--- src/rtl/icache_refill_if.sv ---
`default_nettype none
// ============================================================================
// Module      : icache_refill_if
// Description : Bundle of the refill sequencer's fetch1 handshake, memory
//               read bus and icache CAM write port.
//               master = the refill sequencer, slave = its environment.
// Revision    : 1.0 - initial release
// ============================================================================
interface icache_refill_if;
    // fetch1 miss / flush handshake
    logic           miss_req;
    logic [28:2]    miss_addr;
    logic           miss_ack;
    logic           miss_err;
    logic           flush_req;
    logic           flush_done;
    logic           busy;

    // memory read bus
    logic           mem_req;
    logic [28:2]    mem_addr;
    logic           mem_gnt;
    logic           mem_rvalid;
    logic [31:0]    mem_rdata;
    logic           mem_rerr;

    // icache CAM write port
    logic [11:2]    cam_write_index;
    logic           cam_write_req_data;
    logic [31:0]    cam_write_data;
    logic           cam_write_req_tag_flags;
    logic [28:12]   cam_write_tag;
    logic [1:0]     cam_write_flags;

    modport master (
        input  miss_req, miss_addr, flush_req,
        input  mem_gnt, mem_rvalid, mem_rdata, mem_rerr,
        output miss_ack, miss_err, flush_done, busy,
        output mem_req, mem_addr,
        output cam_write_index, cam_write_req_data, cam_write_data,
        output cam_write_req_tag_flags, cam_write_tag, cam_write_flags
    );

    modport slave (
        output miss_req, miss_addr, flush_req,
        output mem_gnt, mem_rvalid, mem_rdata, mem_rerr,
        input  miss_ack, miss_err, flush_done, busy,
        input  mem_req, mem_addr,
        input  cam_write_index, cam_write_req_data, cam_write_data,
        input  cam_write_req_tag_flags, cam_write_tag, cam_write_flags
    );
endinterface
`default_nettype wire

--- src/rtl/icache_refill.sv ---
`default_nettype none
// ============================================================================
// Module      : icache_refill
// Description : Instruction cache refill and flush sequencer. Fetches one
//               line per miss (critical word first, wrapping in the line),
//               writes each returned beat into the CAM one cycle later, and
//               sweeps all 1024 CAM indices on a flush request.
// Revision    : 1.0 - initial release
// ============================================================================
module icache_refill #(
    parameter int LINE_WORDS = 4
) (
    input  logic                clk_core,
    input  logic                reset,
    icache_refill_if.master     bus
);

    localparam int                  c_OFS_W      = $clog2(LINE_WORDS);
    localparam logic [c_OFS_W-1:0]  c_LAST_BEAT  = c_OFS_W'(LINE_WORDS - 1);
    localparam logic [10:0]         c_FLUSH_END  = 11'd1024;
    localparam logic [9:0]          c_IDX_LAST   = 10'd1023;

    typedef enum logic [2:0] {
        IDLE  = 3'd0,
        REQ   = 3'd1,
        FILL  = 3'd2,
        FLUSH = 3'd3,
        DONE  = 3'd4
    } state_t;

    state_t                 r_state;
    state_t                 w_next;

    logic [28:2]            r_addr;
    logic [c_OFS_W-1:0]     r_beat;
    logic                   r_err;
    logic                   r_flush_pend;
    logic [10:0]            r_fcnt;

    logic                   w_flush_go;
    logic                   w_last_beat;
    logic [c_OFS_W-1:0]     w_wofs;
    logic [9:0]             w_fill_idx;

    // Beat k lands at the critical word's offset plus k, wrapped in the line.
    assign w_wofs      = r_addr[c_OFS_W+1:2] + r_beat;
    assign w_fill_idx  = {r_addr[11:c_OFS_W+2], w_wofs};
    assign w_last_beat = bus.mem_rvalid && (r_beat == c_LAST_BEAT);

    // A sweep starts on the edge that enters FLUSH from IDLE or DONE.
    assign w_flush_go  = (w_next == FLUSH) && (r_state != FLUSH);

    assign bus.busy     = (r_state != IDLE) || r_flush_pend;
    assign bus.mem_req  = (r_state == REQ);
    assign bus.mem_addr = r_addr;

    // State register.
    always_ff @(posedge clk_core or posedge reset) begin
        if (reset) begin
            r_state <= IDLE;
        end else begin
            r_state <= w_next;
        end
    end

    // Next-state decode; flushes (new or deferred) win over misses.
    always_comb begin
        w_next = r_state;
        case (r_state)
            IDLE: begin
                if (r_flush_pend || bus.flush_req) begin
                    w_next = FLUSH;
                end else if (bus.miss_req) begin
                    w_next = REQ;
                end
            end
            REQ: begin
                if (bus.mem_gnt) begin
                    w_next = FILL;
                end
            end
            FILL: begin
                if (w_last_beat) begin
                    w_next = DONE;
                end
            end
            DONE: begin
                // A flush deferred during the refill runs straight after it.
                if (r_flush_pend || bus.flush_req) begin
                    w_next = FLUSH;
                end else begin
                    w_next = IDLE;
                end
            end
            FLUSH: begin
                if (r_fcnt == c_FLUSH_END) begin
                    w_next = IDLE;
                end
            end
            default: w_next = IDLE;
        endcase
    end

    // Remember a flush request that arrives while busy with something else.
    always_ff @(posedge clk_core or posedge reset) begin
        if (reset) begin
            r_flush_pend <= 1'b0;
        end else if (w_flush_go) begin
            r_flush_pend <= 1'b0;
        end else if (bus.flush_req && (r_state != IDLE)) begin
            r_flush_pend <= 1'b1;
        end
    end

    // Miss context: address latch, beat counter and error sticky.
    always_ff @(posedge clk_core or posedge reset) begin
        if (reset) begin
            r_addr <= '0;
            r_beat <= '0;
            r_err  <= 1'b0;
        end else if ((r_state == IDLE) && (w_next == REQ)) begin
            r_addr <= bus.miss_addr;
            r_beat <= '0;
            r_err  <= 1'b0;
        end else if ((r_state == FILL) && bus.mem_rvalid) begin
            r_beat <= r_beat + 1'b1;
            r_err  <= r_err | bus.mem_rerr;
        end
    end

    // Sweep counter: index 0 is written on entry, so counting resumes at 1.
    always_ff @(posedge clk_core or posedge reset) begin
        if (reset) begin
            r_fcnt <= '0;
        end else if (w_flush_go) begin
            r_fcnt <= 11'd1;
        end else if ((r_state == FLUSH) && (r_fcnt != c_FLUSH_END)) begin
            r_fcnt <= r_fcnt + 11'd1;
        end
    end

    // Registered CAM write port and completion pulses; idle cycles drive zeros.
    always_ff @(posedge clk_core or posedge reset) begin
        if (reset) begin
            bus.cam_write_index         <= '0;
            bus.cam_write_req_data      <= 1'b0;
            bus.cam_write_data          <= '0;
            bus.cam_write_req_tag_flags <= 1'b0;
            bus.cam_write_tag           <= '0;
            bus.cam_write_flags         <= '0;
            bus.miss_ack                <= 1'b0;
            bus.miss_err                <= 1'b0;
            bus.flush_done              <= 1'b0;
        end else begin
            bus.cam_write_index         <= '0;
            bus.cam_write_req_data      <= 1'b0;
            bus.cam_write_data          <= '0;
            bus.cam_write_req_tag_flags <= 1'b0;
            bus.cam_write_tag           <= '0;
            bus.cam_write_flags         <= '0;
            bus.miss_ack                <= 1'b0;
            bus.miss_err                <= 1'b0;
            bus.flush_done              <= 1'b0;
            if (w_flush_go) begin
                bus.cam_write_req_tag_flags <= 1'b1;
            end else if ((r_state == FILL) && bus.mem_rvalid) begin
                bus.cam_write_index         <= w_fill_idx;
                bus.cam_write_req_data      <= 1'b1;
                bus.cam_write_data          <= bus.mem_rdata;
                bus.cam_write_req_tag_flags <= 1'b1;
                bus.cam_write_tag           <= r_addr[28:12];
                bus.cam_write_flags         <= {bus.mem_rerr, ~bus.mem_rerr};
                if (w_last_beat) begin
                    bus.miss_ack <= 1'b1;
                    bus.miss_err <= r_err | bus.mem_rerr;
                end
            end else if ((r_state == FLUSH) && (r_fcnt != c_FLUSH_END)) begin
                bus.cam_write_index         <= r_fcnt[9:0];
                bus.cam_write_req_tag_flags <= 1'b1;
                bus.flush_done              <= (r_fcnt[9:0] == c_IDX_LAST);
            end
        end
    end

endmodule
`default_nettype wire

--- src/flat_wrapper.sv ---
// flat-port wrapper written by rule: the top's interface ports become plain ports
module icache_refill_flat 
#(
    parameter int LINE_WORDS = 4
)
  (clk_core, reset, bus_miss_req, bus_miss_addr, bus_flush_req, bus_mem_gnt, bus_mem_rvalid, bus_mem_rdata, bus_mem_rerr, bus_miss_ack, bus_miss_err, bus_flush_done, bus_busy, bus_mem_req, bus_mem_addr, bus_cam_write_index, bus_cam_write_req_data, bus_cam_write_data, bus_cam_write_req_tag_flags, bus_cam_write_tag, bus_cam_write_flags);
  icache_refill_if bus_i ();
  input  logic clk_core;
  input  logic reset;
  input wire logic [$bits(bus_i.miss_req)-1:0] bus_miss_req;
  input wire logic [$bits(bus_i.miss_addr)-1:0] bus_miss_addr;
  input wire logic [$bits(bus_i.flush_req)-1:0] bus_flush_req;
  input wire logic [$bits(bus_i.mem_gnt)-1:0] bus_mem_gnt;
  input wire logic [$bits(bus_i.mem_rvalid)-1:0] bus_mem_rvalid;
  input wire logic [$bits(bus_i.mem_rdata)-1:0] bus_mem_rdata;
  input wire logic [$bits(bus_i.mem_rerr)-1:0] bus_mem_rerr;
  output wire logic [$bits(bus_i.miss_ack)-1:0] bus_miss_ack;
  output wire logic [$bits(bus_i.miss_err)-1:0] bus_miss_err;
  output wire logic [$bits(bus_i.flush_done)-1:0] bus_flush_done;
  output wire logic [$bits(bus_i.busy)-1:0] bus_busy;
  output wire logic [$bits(bus_i.mem_req)-1:0] bus_mem_req;
  output wire logic [$bits(bus_i.mem_addr)-1:0] bus_mem_addr;
  output wire logic [$bits(bus_i.cam_write_index)-1:0] bus_cam_write_index;
  output wire logic [$bits(bus_i.cam_write_req_data)-1:0] bus_cam_write_req_data;
  output wire logic [$bits(bus_i.cam_write_data)-1:0] bus_cam_write_data;
  output wire logic [$bits(bus_i.cam_write_req_tag_flags)-1:0] bus_cam_write_req_tag_flags;
  output wire logic [$bits(bus_i.cam_write_tag)-1:0] bus_cam_write_tag;
  output wire logic [$bits(bus_i.cam_write_flags)-1:0] bus_cam_write_flags;
  assign bus_i.miss_req = bus_miss_req;
  assign bus_i.miss_addr = bus_miss_addr;
  assign bus_i.flush_req = bus_flush_req;
  assign bus_i.mem_gnt = bus_mem_gnt;
  assign bus_i.mem_rvalid = bus_mem_rvalid;
  assign bus_i.mem_rdata = bus_mem_rdata;
  assign bus_i.mem_rerr = bus_mem_rerr;
  assign bus_miss_ack = bus_i.miss_ack;
  assign bus_miss_err = bus_i.miss_err;
  assign bus_flush_done = bus_i.flush_done;
  assign bus_busy = bus_i.busy;
  assign bus_mem_req = bus_i.mem_req;
  assign bus_mem_addr = bus_i.mem_addr;
  assign bus_cam_write_index = bus_i.cam_write_index;
  assign bus_cam_write_req_data = bus_i.cam_write_req_data;
  assign bus_cam_write_data = bus_i.cam_write_data;
  assign bus_cam_write_req_tag_flags = bus_i.cam_write_req_tag_flags;
  assign bus_cam_write_tag = bus_i.cam_write_tag;
  assign bus_cam_write_flags = bus_i.cam_write_flags;
  icache_refill #(.LINE_WORDS(LINE_WORDS)) u_core (.clk_core(clk_core), .reset(reset), .bus(bus_i));
endmodule
--- config.mk ---
export PLATFORM = ihp-sg13g2
export DESIGN_NAME = icache_refill_flat
export DESIGN_NICKNAME = d
export VERILOG_FILES = /design/src/rtl/icache_refill_if.sv /design/src/rtl/icache_refill.sv /design/src/flat_wrapper.sv
export SDC_FILE = /design/constraint.sdc
export NUM_CORES = 1
export LEC_CHECK = 0
export BUFFER_PORTS_ARGS = -buffer_cell sg13g2_buf_2
export CORE_MARGIN = 20
export CORE_UTILIZATION = 35
export DETAILED_ROUTE_END_ITERATION = 10
export PLACE_DENSITY_LB_ADDON = 0.05
export SYNTH_ARGS = -nofsm -noshare
export SYNTH_HDL_FRONTEND = slang
export SYNTH_SLANG_ARGS = --single-unit
--- constraint.sdc ---
create_clock -name clk_core -period 2.45 [get_ports clk_core]
set_input_delay 0.1225 -clock clk_core [delete_from_list [all_inputs] [get_ports clk_core]]
set_output_delay 0.1225 -clock clk_core [all_outputs]
set_load 0.01 [all_outputs]
==> out/qor.yml, run 1 <==
outcome:
  status: "finished with violations"
  failed_checks: "fanout limit"
logic_synthesis:
  synth_comb_area_leader: "simple AND/OR/NAND/NOR gates"
  synth_xor_area_share_pct: 0.927
  synth_fp_nets: 401
  synth.area.mux_share_pct: 7.60
  ys_ff_latch: 110
  synth-main-ff-cell: "dfrbpq_1"
  synth_top_area_share_pct: 68.8
  synthCells: 335
  avgSynthCellArea_um2: 23.4
  yosysSeqAreaShare_pct: 68.8
  synth.most_common_cell: "dfrbpq_1"
  yosys.area_share.simple_pct: 13.6
  synth-compound-area-share_pct: 4.19
  synth_cell_type_count: 30
  synth_top_area_cell: "dfrbpq_1"
  synth_area_um2: 7830
  yosys_warnings: 1
  synth_area_leaders: "dfrbpq_1 (69%), and2_1 (6.0%), mux2_1 (5.6%)"
  synthTopCellsByCount: "dfrbpq_1 (110), and2_1 (52), inv_1 (24), mux2_1 (24), o21ai_1 (14)"
setup_path:
  startpoint_type: "flip-flop"
  worstReg2RegEnd: "u_core.bus.mem_addr[22]"
  reg2reg_depth: 6
  slowest_delay_ns: 0.23
  endpoint: "u_core.bus.mem_addr[22]"
  rrSetupSlack_ns: 1.03
  setup.worst_path.class: "reg -> reg"
  worstPathRequired_ns: 2.63
  crit_fanout: 8
  path_cells: "buf_1, or4_1, nand2b_2, buf_1, buf_1, mux2_2"
  rr_startpoint: "u_core.bus.miss_ack"
  crit_start: "u_core.bus.miss_ack"
  end_kind: "flip-flop"
  path_common_cell: "buf_1"
  worstPathArrival_ns: 1.60
  critPathSlowestCell: "nand2b_2"
route:
  drc: 0
  wl_metal4_um: 45
  avgViaCountPerCell: 5.08
  wl_metal3_mm: 7.33
  ant_nets: 0
  routedWlPerCell_um: 28.5
  firstDrtPassIters: 4
  num_vias: 2999
  drt_iter0_markers: 95
  metal2_length_mm: 9.44
  finalWirelength_mm: 16.8
timing:
  fin_tns_setup_ns: 0
  slew_viol_final: 0
  relSlewSlack_pct: 87.6
  hold_viol: 0
  clock_skew_ns: 0.0117
  period_minus_slack_ns: 1.42
  rsz0062_at_grt: "no"
  setup_viol: 0
  period_share_pct: 58.0
  tightest_slew_ns: 0.311
  fmax_ghz: 0.704
  fanout_violations: 1
final_layout:
  seq_area_um2: 5390
  antenna_cells: 0
  syn2layout_area_growth_pct: 39.8
  layout-drive-gt1-share_pct: 31.9
  instances_no_fill: 590
  multi_input_area_um2: 2060
  fill_cells: 1189
  fin_util_pct: 51.1
  layout.nets: 656
placement:
  hpwl_mm: 13.0
  dp.cells: 517
  gp_congestion: 0.543
  port-buffer-count: 160
clocking:
  hold_buffers: 44
  cts_resized: 0
  cts_tree: "built"
  cts_root_buf: "buf_8"
  path_clk_slew_ns: 0.03
  h-tree-depth: 4
  cts-buffers-inserted: 17
  cts_setup_buffers: 0
  clk_path_buf_depth: 2
  cts.sinks: 110
  clk_latency_ns: 0.30
grt:
  grt_pass1_vias: 3343
  antenna_found_initial: 0
  overflow: 0
  grtUsageTotal_pct: 6.28
  grt_first_pass_wirelength_mm: 24.9
  grt_start_max_net_pins: 17
power_and_ir_drop:
  leakage_nw: 742
  peakVddDrop_mv: 5.93
  p_per_area_nw_per_um2: 550
floorplan:
  initial_core_util_pct: 36.5
  die_area_um2: 35900
  ios: 161
  die_w_um: 190
  core_um2: 21400
  tap_cells: 0
  row_count: 38
  die-height_um: 190
min_path:
  hp-class: "in -> reg"
run:
  max_cap_viol_count: 0
[cell type report]
class,count,area share [%]
Clock buffer,17,6.84
Multi-Input combinational cell,185,18.8
Inverter,24,1.19
Sequential cell,110,49.2
Clock inverter,2,0.0994
Timing Repair Buffer,252,23.8
[per-stage QoR]
stage / total power, W / setup slack [ns] / instance area, um2 / hold WS, ns
after floorplan: 0.00404 / 0.231 / 7830 / 0.175
after global placement: 0.00454 / 1.04 / 9310 / 0.260
after detailed placement: 0.00455 / 1.01 / 9310 / 0.266
after CTS: 0.00608 / 1.01 / 10800 / 0.00101
after global routing: 0.00630 / 0.948 / 10900 / 0.00714
final: 0.00602 / 1.03 / 10900 / 0.0232
[cell families after synthesis]
logic type      after synthesis
mux                          32
flops                       110
simple gates                114
xor+xnor                      5
buf+inv                      40
compound gates               34
[worst min path at each step]
stage,start,end,slack (ns),cells after the start
2_1_floorplan,bus_mem_rerr,u_core.bus.cam_write_flags[0],0.18,1
3_3_place_gp,bus_mem_rerr,u_core.bus.cam_write_flags[0],0.26,2
3_5_place_dp,bus_mem_rerr,u_core.bus.cam_write_flags[0],0.27,2
4_1_cts,bus_miss_addr[14],u_core.bus.mem_addr[16],0.001,2
5_1_grt,bus_miss_addr[7],u_core.bus.mem_addr[9],0.007,2
6_report,bus_miss_addr[8],u_core.bus.mem_addr[10],0.02,2
[placed cells by master (no fill, tap or decap), types with 2 or more instances in the layout]
cell type / n
inv_1: 26
nor2_1: 12
nand4_1: 3
a22oi_1: 11
nor4_1: 2
buf_2: 160
or2_1: 8
mux2_1: 24
buf_16: 16
nor2b_1: 7
and2_1: 52
buf_1: 38
nand2b_1: 6
mux2_2: 8
a21oi_1: 9
nor4_2: 2
dfrbpq_1: 110
nand3_1: 3
nor3_1: 8
nand2_1: 5
xnor2_1: 2
nand3b_1: 2
dlygate4sd3_1: 54
xor2_1: 3
o21ai_1: 14
[registers in the layout (all words and copies together) (netlist names)]
name / count
u_core.r_beat: 2
u_core.r_state: 2
u_core.bus.cam_write_data: 32
u_core.bus.cam_write_flags: 2
u_core.bus.miss_ack: 1
u_core.r_fcnt: 11
u_core.bus.cam_write_req_data: 1
u_core.bus.cam_write_tag: 17
u_core.bus.cam_write_req_tag_flags: 1
u_core.bus.cam_write_index: 10
u_core.bus.mem_addr: 27
u_core.r_flush_pend: 1
u_core.bus.miss_err: 1
u_core.r_err: 1
u_core.bus.flush_done: 1
[worst max-delay path, delay by kind of cell, from the launching register on]
kind / cells / cell delay (ns)
muxes: 1 / 0.16
DFF: 1 / 0.17
buffers and inverters: 3 / 0.52
and+or+nand+nor: 2 / 0.45
[layer usage]
metal   up-vias  track usage (%)  share of wire [%]
Metal1     1708                -                  -
Metal3       12             9.65                 44
Metal2     1279             16.2                 56
Metal5        -                0                  0
Metal4        0                0               0.27
[power breakdown]
group | total (W) | switching (W) | internal (W)
logic | 0.00118 | 0.000575 | 0.000601
registers | 0.00338 | 0.000226 | 0.00315
clock network | 0.00147 | 0.000490 | 0.000979
Note: power is estimated with default switching activity, not from simulation.
==> run 2, diff against run 1 <==
clock period = 1.2 ns   (was 2.45 ns; I/O delays follow)
==> run 2 against run 1 <==
The run still ends with fanout limit unresolved. First-iteration DRC count fell by 9.5%. Core utilization rose by 1.4 points. Hold slack improved by 0.012 ns. Fmax rose by 26%. Combinational power rose by 120%. Critical path depth rose by 1. Critical path type unchanged.
==> out/qor.yml, run 2 (synthesis results as in run 1) <==
placement:
  gp_congestion: 0.549  # +1.1%
  port-buffer-count: 160  # unchanged
  dp.cells: 528  # +2.1%
  pre_cts_ws_ns: 0.0682  # -0.945 ns
  hpwl_mm: 13.2  # +1.5%
grt:
  grt_first_pass_wirelength_mm: 25.4  # +1.9%
  antenna_found_initial: 0  # unchanged
  overflow: 0  # unchanged
  grt_start_max_net_pins: 17  # unchanged
  grtUsageTotal_pct: 6.36  # +0.079 points
  grt_pass1_vias: 3501  # +4.7%
timing:
  whs_ns: 0.0355  # +0.0123 ns
  tightest_slew_ns: 0.215  # -0.0960 ns
  setup_viol: 0  # unchanged
  fmax_ghz: 0.885  # +26%
  relSlewSlack_pct: 91.4  # +3.8 points
  fanout_violations: 1  # unchanged
  fin_tns_setup_ns: 0  # unchanged
  slew_viol_final: 0  # unchanged
  hold_viol: 0  # unchanged
  setup_slack_ns: 0.0701  # -0.960 ns
  period_share_pct: 94.2  # +36 points
  period_minus_slack_ns: 1.13  # -0.290 ns
  clock_skew_ns: 0.00458  # -0.00715 ns
setup_path:
  worstPathArrival_ns: 1.29  # -0.31 ns
  worstReg2RegEnd: "u_core.r_fcnt[5]"
  rr_startpoint: "u_core.r_state[1]"
  worstPathRequired_ns: 1.36  # -1.27 ns
  reg2reg_depth: 7  # +1
  end_kind: "flip-flop"
  rrSetupSlack_ns: 0.07  # -0.96 ns
  setup.worst_path.class: "reg -> reg"
  crit_fanout: 8  # unchanged
  startpoint_type: "flip-flop"
min_path:
  hold_path_end: "u_core.r_state[1]"
  hold_path_depth: 3  # +1
  hp-class: "in -> reg"
  min_from: "bus_mem_gnt"
floorplan:
  core_um2: 21400  # unchanged
  initial_core_util_pct: 36.5  # unchanged
  tap_cells: 0  # unchanged
  die_w_um: 190  # unchanged
  row_count: 38  # unchanged
  ios: 161  # unchanged
  die-height_um: 190  # unchanged
  die_area_um2: 35900  # unchanged
route:
  num_vias: 3113  # +3.8%
  wl_metal4_um: 39  # -13%
  routedWlPerCell_um: 27.8  # -2.6%
  drt_iter0_markers: 86  # -9.5%
  avgViaCountPerCell: 5.09  # about the same
  metal2_length_mm: 9.39  # -0.54%
  finalWirelength_mm: 17.0  # +1.1%
  wl_metal3_mm: 7.57  # +3.2%
  ant_nets: 0  # unchanged
  firstDrtPassIters: 4  # unchanged
  drc: 0  # unchanged
clocking:
  path_clk_slew_ns: 0.03  # about the same
  cts_root_buf: "buf_8"
  cts_tree: "built"
  h-tree-depth: 4  # unchanged
  cts.sinks: 110  # unchanged
  clk_path_buf_depth: 2  # unchanged
  cts-buffers-inserted: 17  # unchanged
  clk_latency_ns: 0.29  # about the same
power_and_ir_drop:
  peakVddDrop_mv: 24.8  # +320%
  p_per_area_nw_per_um2: 1100  # +100%
  leakage_nw: 731  # -1.5%
final_layout:
  layout_commonest_cell: "buf_2"
  final_cell_mix: "buf_2 (173), dfrbpq_1 (110), dlygate4sd3_1 (61)"
  fill_cells: 1165  # -2.0%
  layout-drive-gt1-share_pct: 33.7  # +1.8 points
  syn2layout_area_growth_pct: 43.5
  antenna_cells: 0  # unchanged
  instances_no_fill: 612  # +3.7%
  largest_reg_flops: 32  # unchanged
  seq_area_um2: 5390  # unchanged
  multi_input_area_um2: 2060  # about the same
  top_register: "u_core.bus.cam_write_data"
  layout.nets: 678  # +3.4%
  fin_util_pct: 52.4  # +1.4 points
outcome:
  failed_checks: "fanout limit"
  status: "finished with violations"
run:
  max_cap_viol_count: 0  # unchanged
## run 2: layout make-up
| cell class | count | area share, % |
|---|---|---|
| multi-input combinational | 185 | 18.3 |
| inverter | 24 | 1.21 |
| clock inverter | 2 | 0.0968 |
| sequential | 110 | 47.9 |
| timing repair buffer | 274 | 25.8 |
| clock buffer | 17 | 6.66 |
## run 2: worst max-delay path by stage
stage               slack [ns]                            to                 from  depth (start not counted)
global route            -0.008              u_core.r_fcnt[5]    u_core.r_state[1]                          7
detailed placement        0.07  u_core.bus.cam_write_data[7]  u_core.bus.miss_ack                          6
global placement          0.10  u_core.bus.cam_write_data[7]  u_core.bus.miss_ack                          6
floorplan                 0.19       u_core.bus.mem_addr[11]  u_core.bus.miss_ack                          5
finish                    0.07              u_core.r_fcnt[5]    u_core.r_state[1]                          7
CTS                       0.07  u_core.bus.cam_write_data[7]  u_core.bus.miss_ack                          6
## run 2: repair_timing
action | in CTS | in global routing
hold buffers | 61 | 0
setup buffers | 0 | 4
endpoints found under the hold margin | 64 | 0
gates resized for setup | 0 | 1
endpoints found under the setup margin | 0 | 52
## run 2: metrics by stage
stage	power [W]	area (um2)
floorplan	0.00822	7840
global placement	0.00935	9430
detailed placement	0.00939	9430
CTS	0.0125	11200
global route	0.0130	11200
finish	0.0124	11200
## run 2: routing by layer
layer / vias up / share of wire [%] / GRT usage [%]
Metal3: 9 / 45 / 10.1
Metal5: - / 0 / 0
Metal4: 0 / 0.23 / 0
Metal1: 1746 / - / -
Metal2: 1358 / 55 / 16.0
## run 2: critical path, stage by stage, from the launching register on
cell	delay, ns
dfrbpq_1	0.25
nand3b_1	0.14
buf_4	0.11
buf_1	0.12
buf_1	0.13
nor4_1	0.15
a21oi_1	0.06
o21ai_1	0.04
## run 2: where the power goes
part | internal (W) | switching, W | total (W)
Clock | 0.00200 | 0.000990 | 0.00299
Sequential | 0.00643 | 0.000420 | 0.00685
Combinational | 0.00134 | 0.00124 | 0.00258
==> run 3, diff against run 2 <==
REMOVE_ABC_BUFFERS = 1   (was unset)
==> run 3 against run 2 <==
Sequential power about the same. Critical path type unchanged. Flip-flop and latch count unchanged. Hold slack worse by 0.0080 ns. Worst setup slack improved by 0.037 ns. Critical endpoint is now u_core.r_fcnt[9]. Global-route usage grew 0.089 points. The run still ends with fanout limit unresolved. Final cell count up 0.33%. Clock skew rose by 0.0070 ns. Critical path depth shrank 2. Largest power group unchanged.
==> out/qor.yml, run 3 (synthesis results as in run 1) <==
final_layout:
  antenna_cells: 0  # unchanged
  final_cell_mix: "buf_2 (169), dfrbpq_1 (110), dlygate4sd3_1 (60)"
  layout-drive-gt1-share_pct: 33.7  # +0.053 points
  layout_commonest_cell: "buf_2"
  largest_reg_flops: 32  # unchanged
  syn2layout_area_growth_pct: 44.4
  top_register: "u_core.bus.cam_write_data"
  layout.nets: 680  # +0.29%
  instances_no_fill: 614  # +0.33%
floorplan:
  row_count: 38  # unchanged
  tap_cells: 0  # unchanged
  die_area_um2: 35900  # unchanged
  ios: 161  # unchanged
  die_w_um: 190  # unchanged
  initial_core_util_pct: 36.5  # unchanged
  core_um2: 21400  # unchanged
  die-height_um: 190  # unchanged
setup_path:
  rrSetupSlack_ns: 0.11  # +0.04 ns
  crit_start: "u_core.r_fcnt[1]"
  worstPathRequired_ns: 1.37  # about the same
  setup.worst_path.class: "reg -> reg"
  startpoint_type: "flip-flop"
  endpoint: "u_core.r_fcnt[9]"
  worstReg2RegEnd: "u_core.r_fcnt[9]"
  worstPathArrival_ns: 1.26  # -0.03 ns
  rr_startpoint: "u_core.r_fcnt[1]"
  crit_fanout: 8  # unchanged
  end_kind: "flip-flop"
  reg2reg_depth: 5  # -2
route:
  ant_nets: 0  # unchanged
  wl_metal3_mm: 8.08  # +6.8%
  routedWlPerCell_um: 27.9  # +0.54%
  metal2_length_mm: 9.06  # -3.6%
  drc: 0  # unchanged
  wl_metal4_um: 11  # -72%
  drt_iter0_markers: 85  # -1.2%
  finalWirelength_mm: 17.1  # +0.87%
  firstDrtPassIters: 4  # unchanged
  num_vias: 3101  # -0.39%
  avgViaCountPerCell: 5.05  # -0.71%
outcome:
  status: "finished with violations"
  failed_checks: "fanout limit"
clocking:
  cts_tree: "built"
  path_clk_slew_ns: 0.03  # about the same
  clk_latency_ns: 0.30  # about the same
  cts_setup_buffers: 0  # unchanged
  h-tree-depth: 4  # unchanged
  clk_path_buf_depth: 2  # unchanged
  cts.sinks: 110  # unchanged
  cts_root_buf: "buf_8"
  cts-buffers-inserted: 17  # unchanged
timing:
  rsz0062_at_grt: "no"
  setup_viol: 0  # unchanged
  fanout_violations: 1  # unchanged
  clock_skew_ns: 0.0115  # +0.00695 ns
  period_share_pct: 91.0  # -3.1 points
  fmax_ghz: 0.915  # +3.4%
  whs_ns: 0.0275  # -0.00796 ns
  period_minus_slack_ns: 1.09  # -0.0375 ns
  relSlewSlack_pct: 90.9  # -0.52 points
  setup_slack_ns: 0.108  # +0.0375 ns
  hold_viol: 0  # unchanged
  slew_viol_final: 0  # unchanged
  tightest_slew_ns: 0.228  # +0.0131 ns
grt:
  grt_start_max_net_pins: 17  # unchanged
  grtUsageTotal_pct: 6.45  # +0.089 points
  overflow: 0  # unchanged
  grt_first_pass_wirelength_mm: 25.7  # +1.0%
  grt_pass1_vias: 3505  # +0.11%
  antenna_found_initial: 0  # unchanged
placement:
  pre_cts_ws_ns: 0.0362  # -0.0320 ns
  dp.cells: 535  # +1.3%
  gp_congestion: 0.575  # +4.7%
  hpwl_mm: 13.2  # +0.35%
  port-buffer-count: 160  # unchanged
power_and_ir_drop:
  power_w: 0.0124  # about the same
  peakVddDrop_mv: 14.6  # -41%
  intPower_w: 0.00977  # about the same
  leakage_nw: 724  # -1.1%
  p_switching_w: 0.00265  # +0.19%
  p_sw_share_pct: 21.4  # +0.022 points
  pwr-share-comb_pct: 20.6  # about the same
  p_seq_share_pct: 55.2  # about the same
  p_clk_share_pct: 24.2  # about the same
  p_per_area_nw_per_um2: 1100  # -0.48%
min_path:
  hp-class: "in -> reg"
run:
  max_cap_viol_count: 0  # unchanged
==> run 3: power groups by stage <==
stage,registers (W),logic (W),clock network (W)
after floorplan,0.00701,0.00110,0
after global placement,0.00689,0.00251,0
after detailed placement,0.00692,0.00249,0
after CTS,0.00688,0.00263,0.00307
after global routing,0.00695,0.00286,0.00323
final,0.00686,0.00256,0.00300
==> run 3: worst max-delay path, cell delays in order (launching register included) <==
cell and delay [ns]:
dfrbpq_1 0.23, nor4_2 0.18, and4_1 0.21, o21ai_1 0.13, buf_4 0.14, o21ai_1 0.09
==> run 3: what timing repair did <==
action | 4_1_cts | 5_1_grt
hold endpoints to repair | 63 | 0
setup endpoints to repair | 0 | 7
gates resized for setup | 0 | 1
hold buffers | 60 | 0
==> run 3: through the flow <==
| step | util, % | TNS (ns) | cell area (um2) |
|---|---|---|---|
| 2_1_floorplan | - | -113.30 | 7580 |
| 3_3_place_gp | 44.6 | 0 | 9570 |
| 3_5_place_dp | 44.6 | 0 | 9570 |
| 4_1_cts | 52.7 | 0 | 11300 |
| 5_1_grt | 52.7 | 0 | 11300 |
| 6_report | 52.7 | 0 | 11300 |
==> run 3: worst min path at each step <==
stage | start | to | slack (ns) | cells past startpoint
finish | bus_mem_gnt | u_core.r_state[1] | 0.03 | 3
global route | bus_mem_gnt | u_core.r_state[0] | 0.04 | 4
CTS | bus_mem_gnt | u_core.r_state[1] | 0.01 | 3
detailed placement | bus_mem_rerr | u_core.bus.cam_write_flags[0] | 0.20 | 2
global placement | bus_mem_rerr | u_core.bus.cam_write_flags[0] | 0.20 | 2
floorplan | bus_mem_rerr | u_core.bus.cam_write_flags[0] | 0.11 | 1
==> run 3: final cells by class <==
| cell class | instances | area (um2) |
|---|---|---|
| Clock buffer | 17 | 749 |
| Sequential cell | 110 | 5390 |
| Fill cell | 1186 | 10100 |
| Timing Repair Buffer | 276 | 2960 |
| Inverter | 24 | 131 |
| Clock inverter | 2 | 10.9 |
| Multi-Input combinational cell | 185 | 2060 |
==> run 3: routing by layer <==
layer   global-route usage [%]  up-vias  part of all wire [%]
Metal5                       0        -                     0
Metal4                       0        0                 0.064
Metal3                    10.9        6                    47
Metal2                    15.4     1337                    53
Metal1                       -     1758                     -
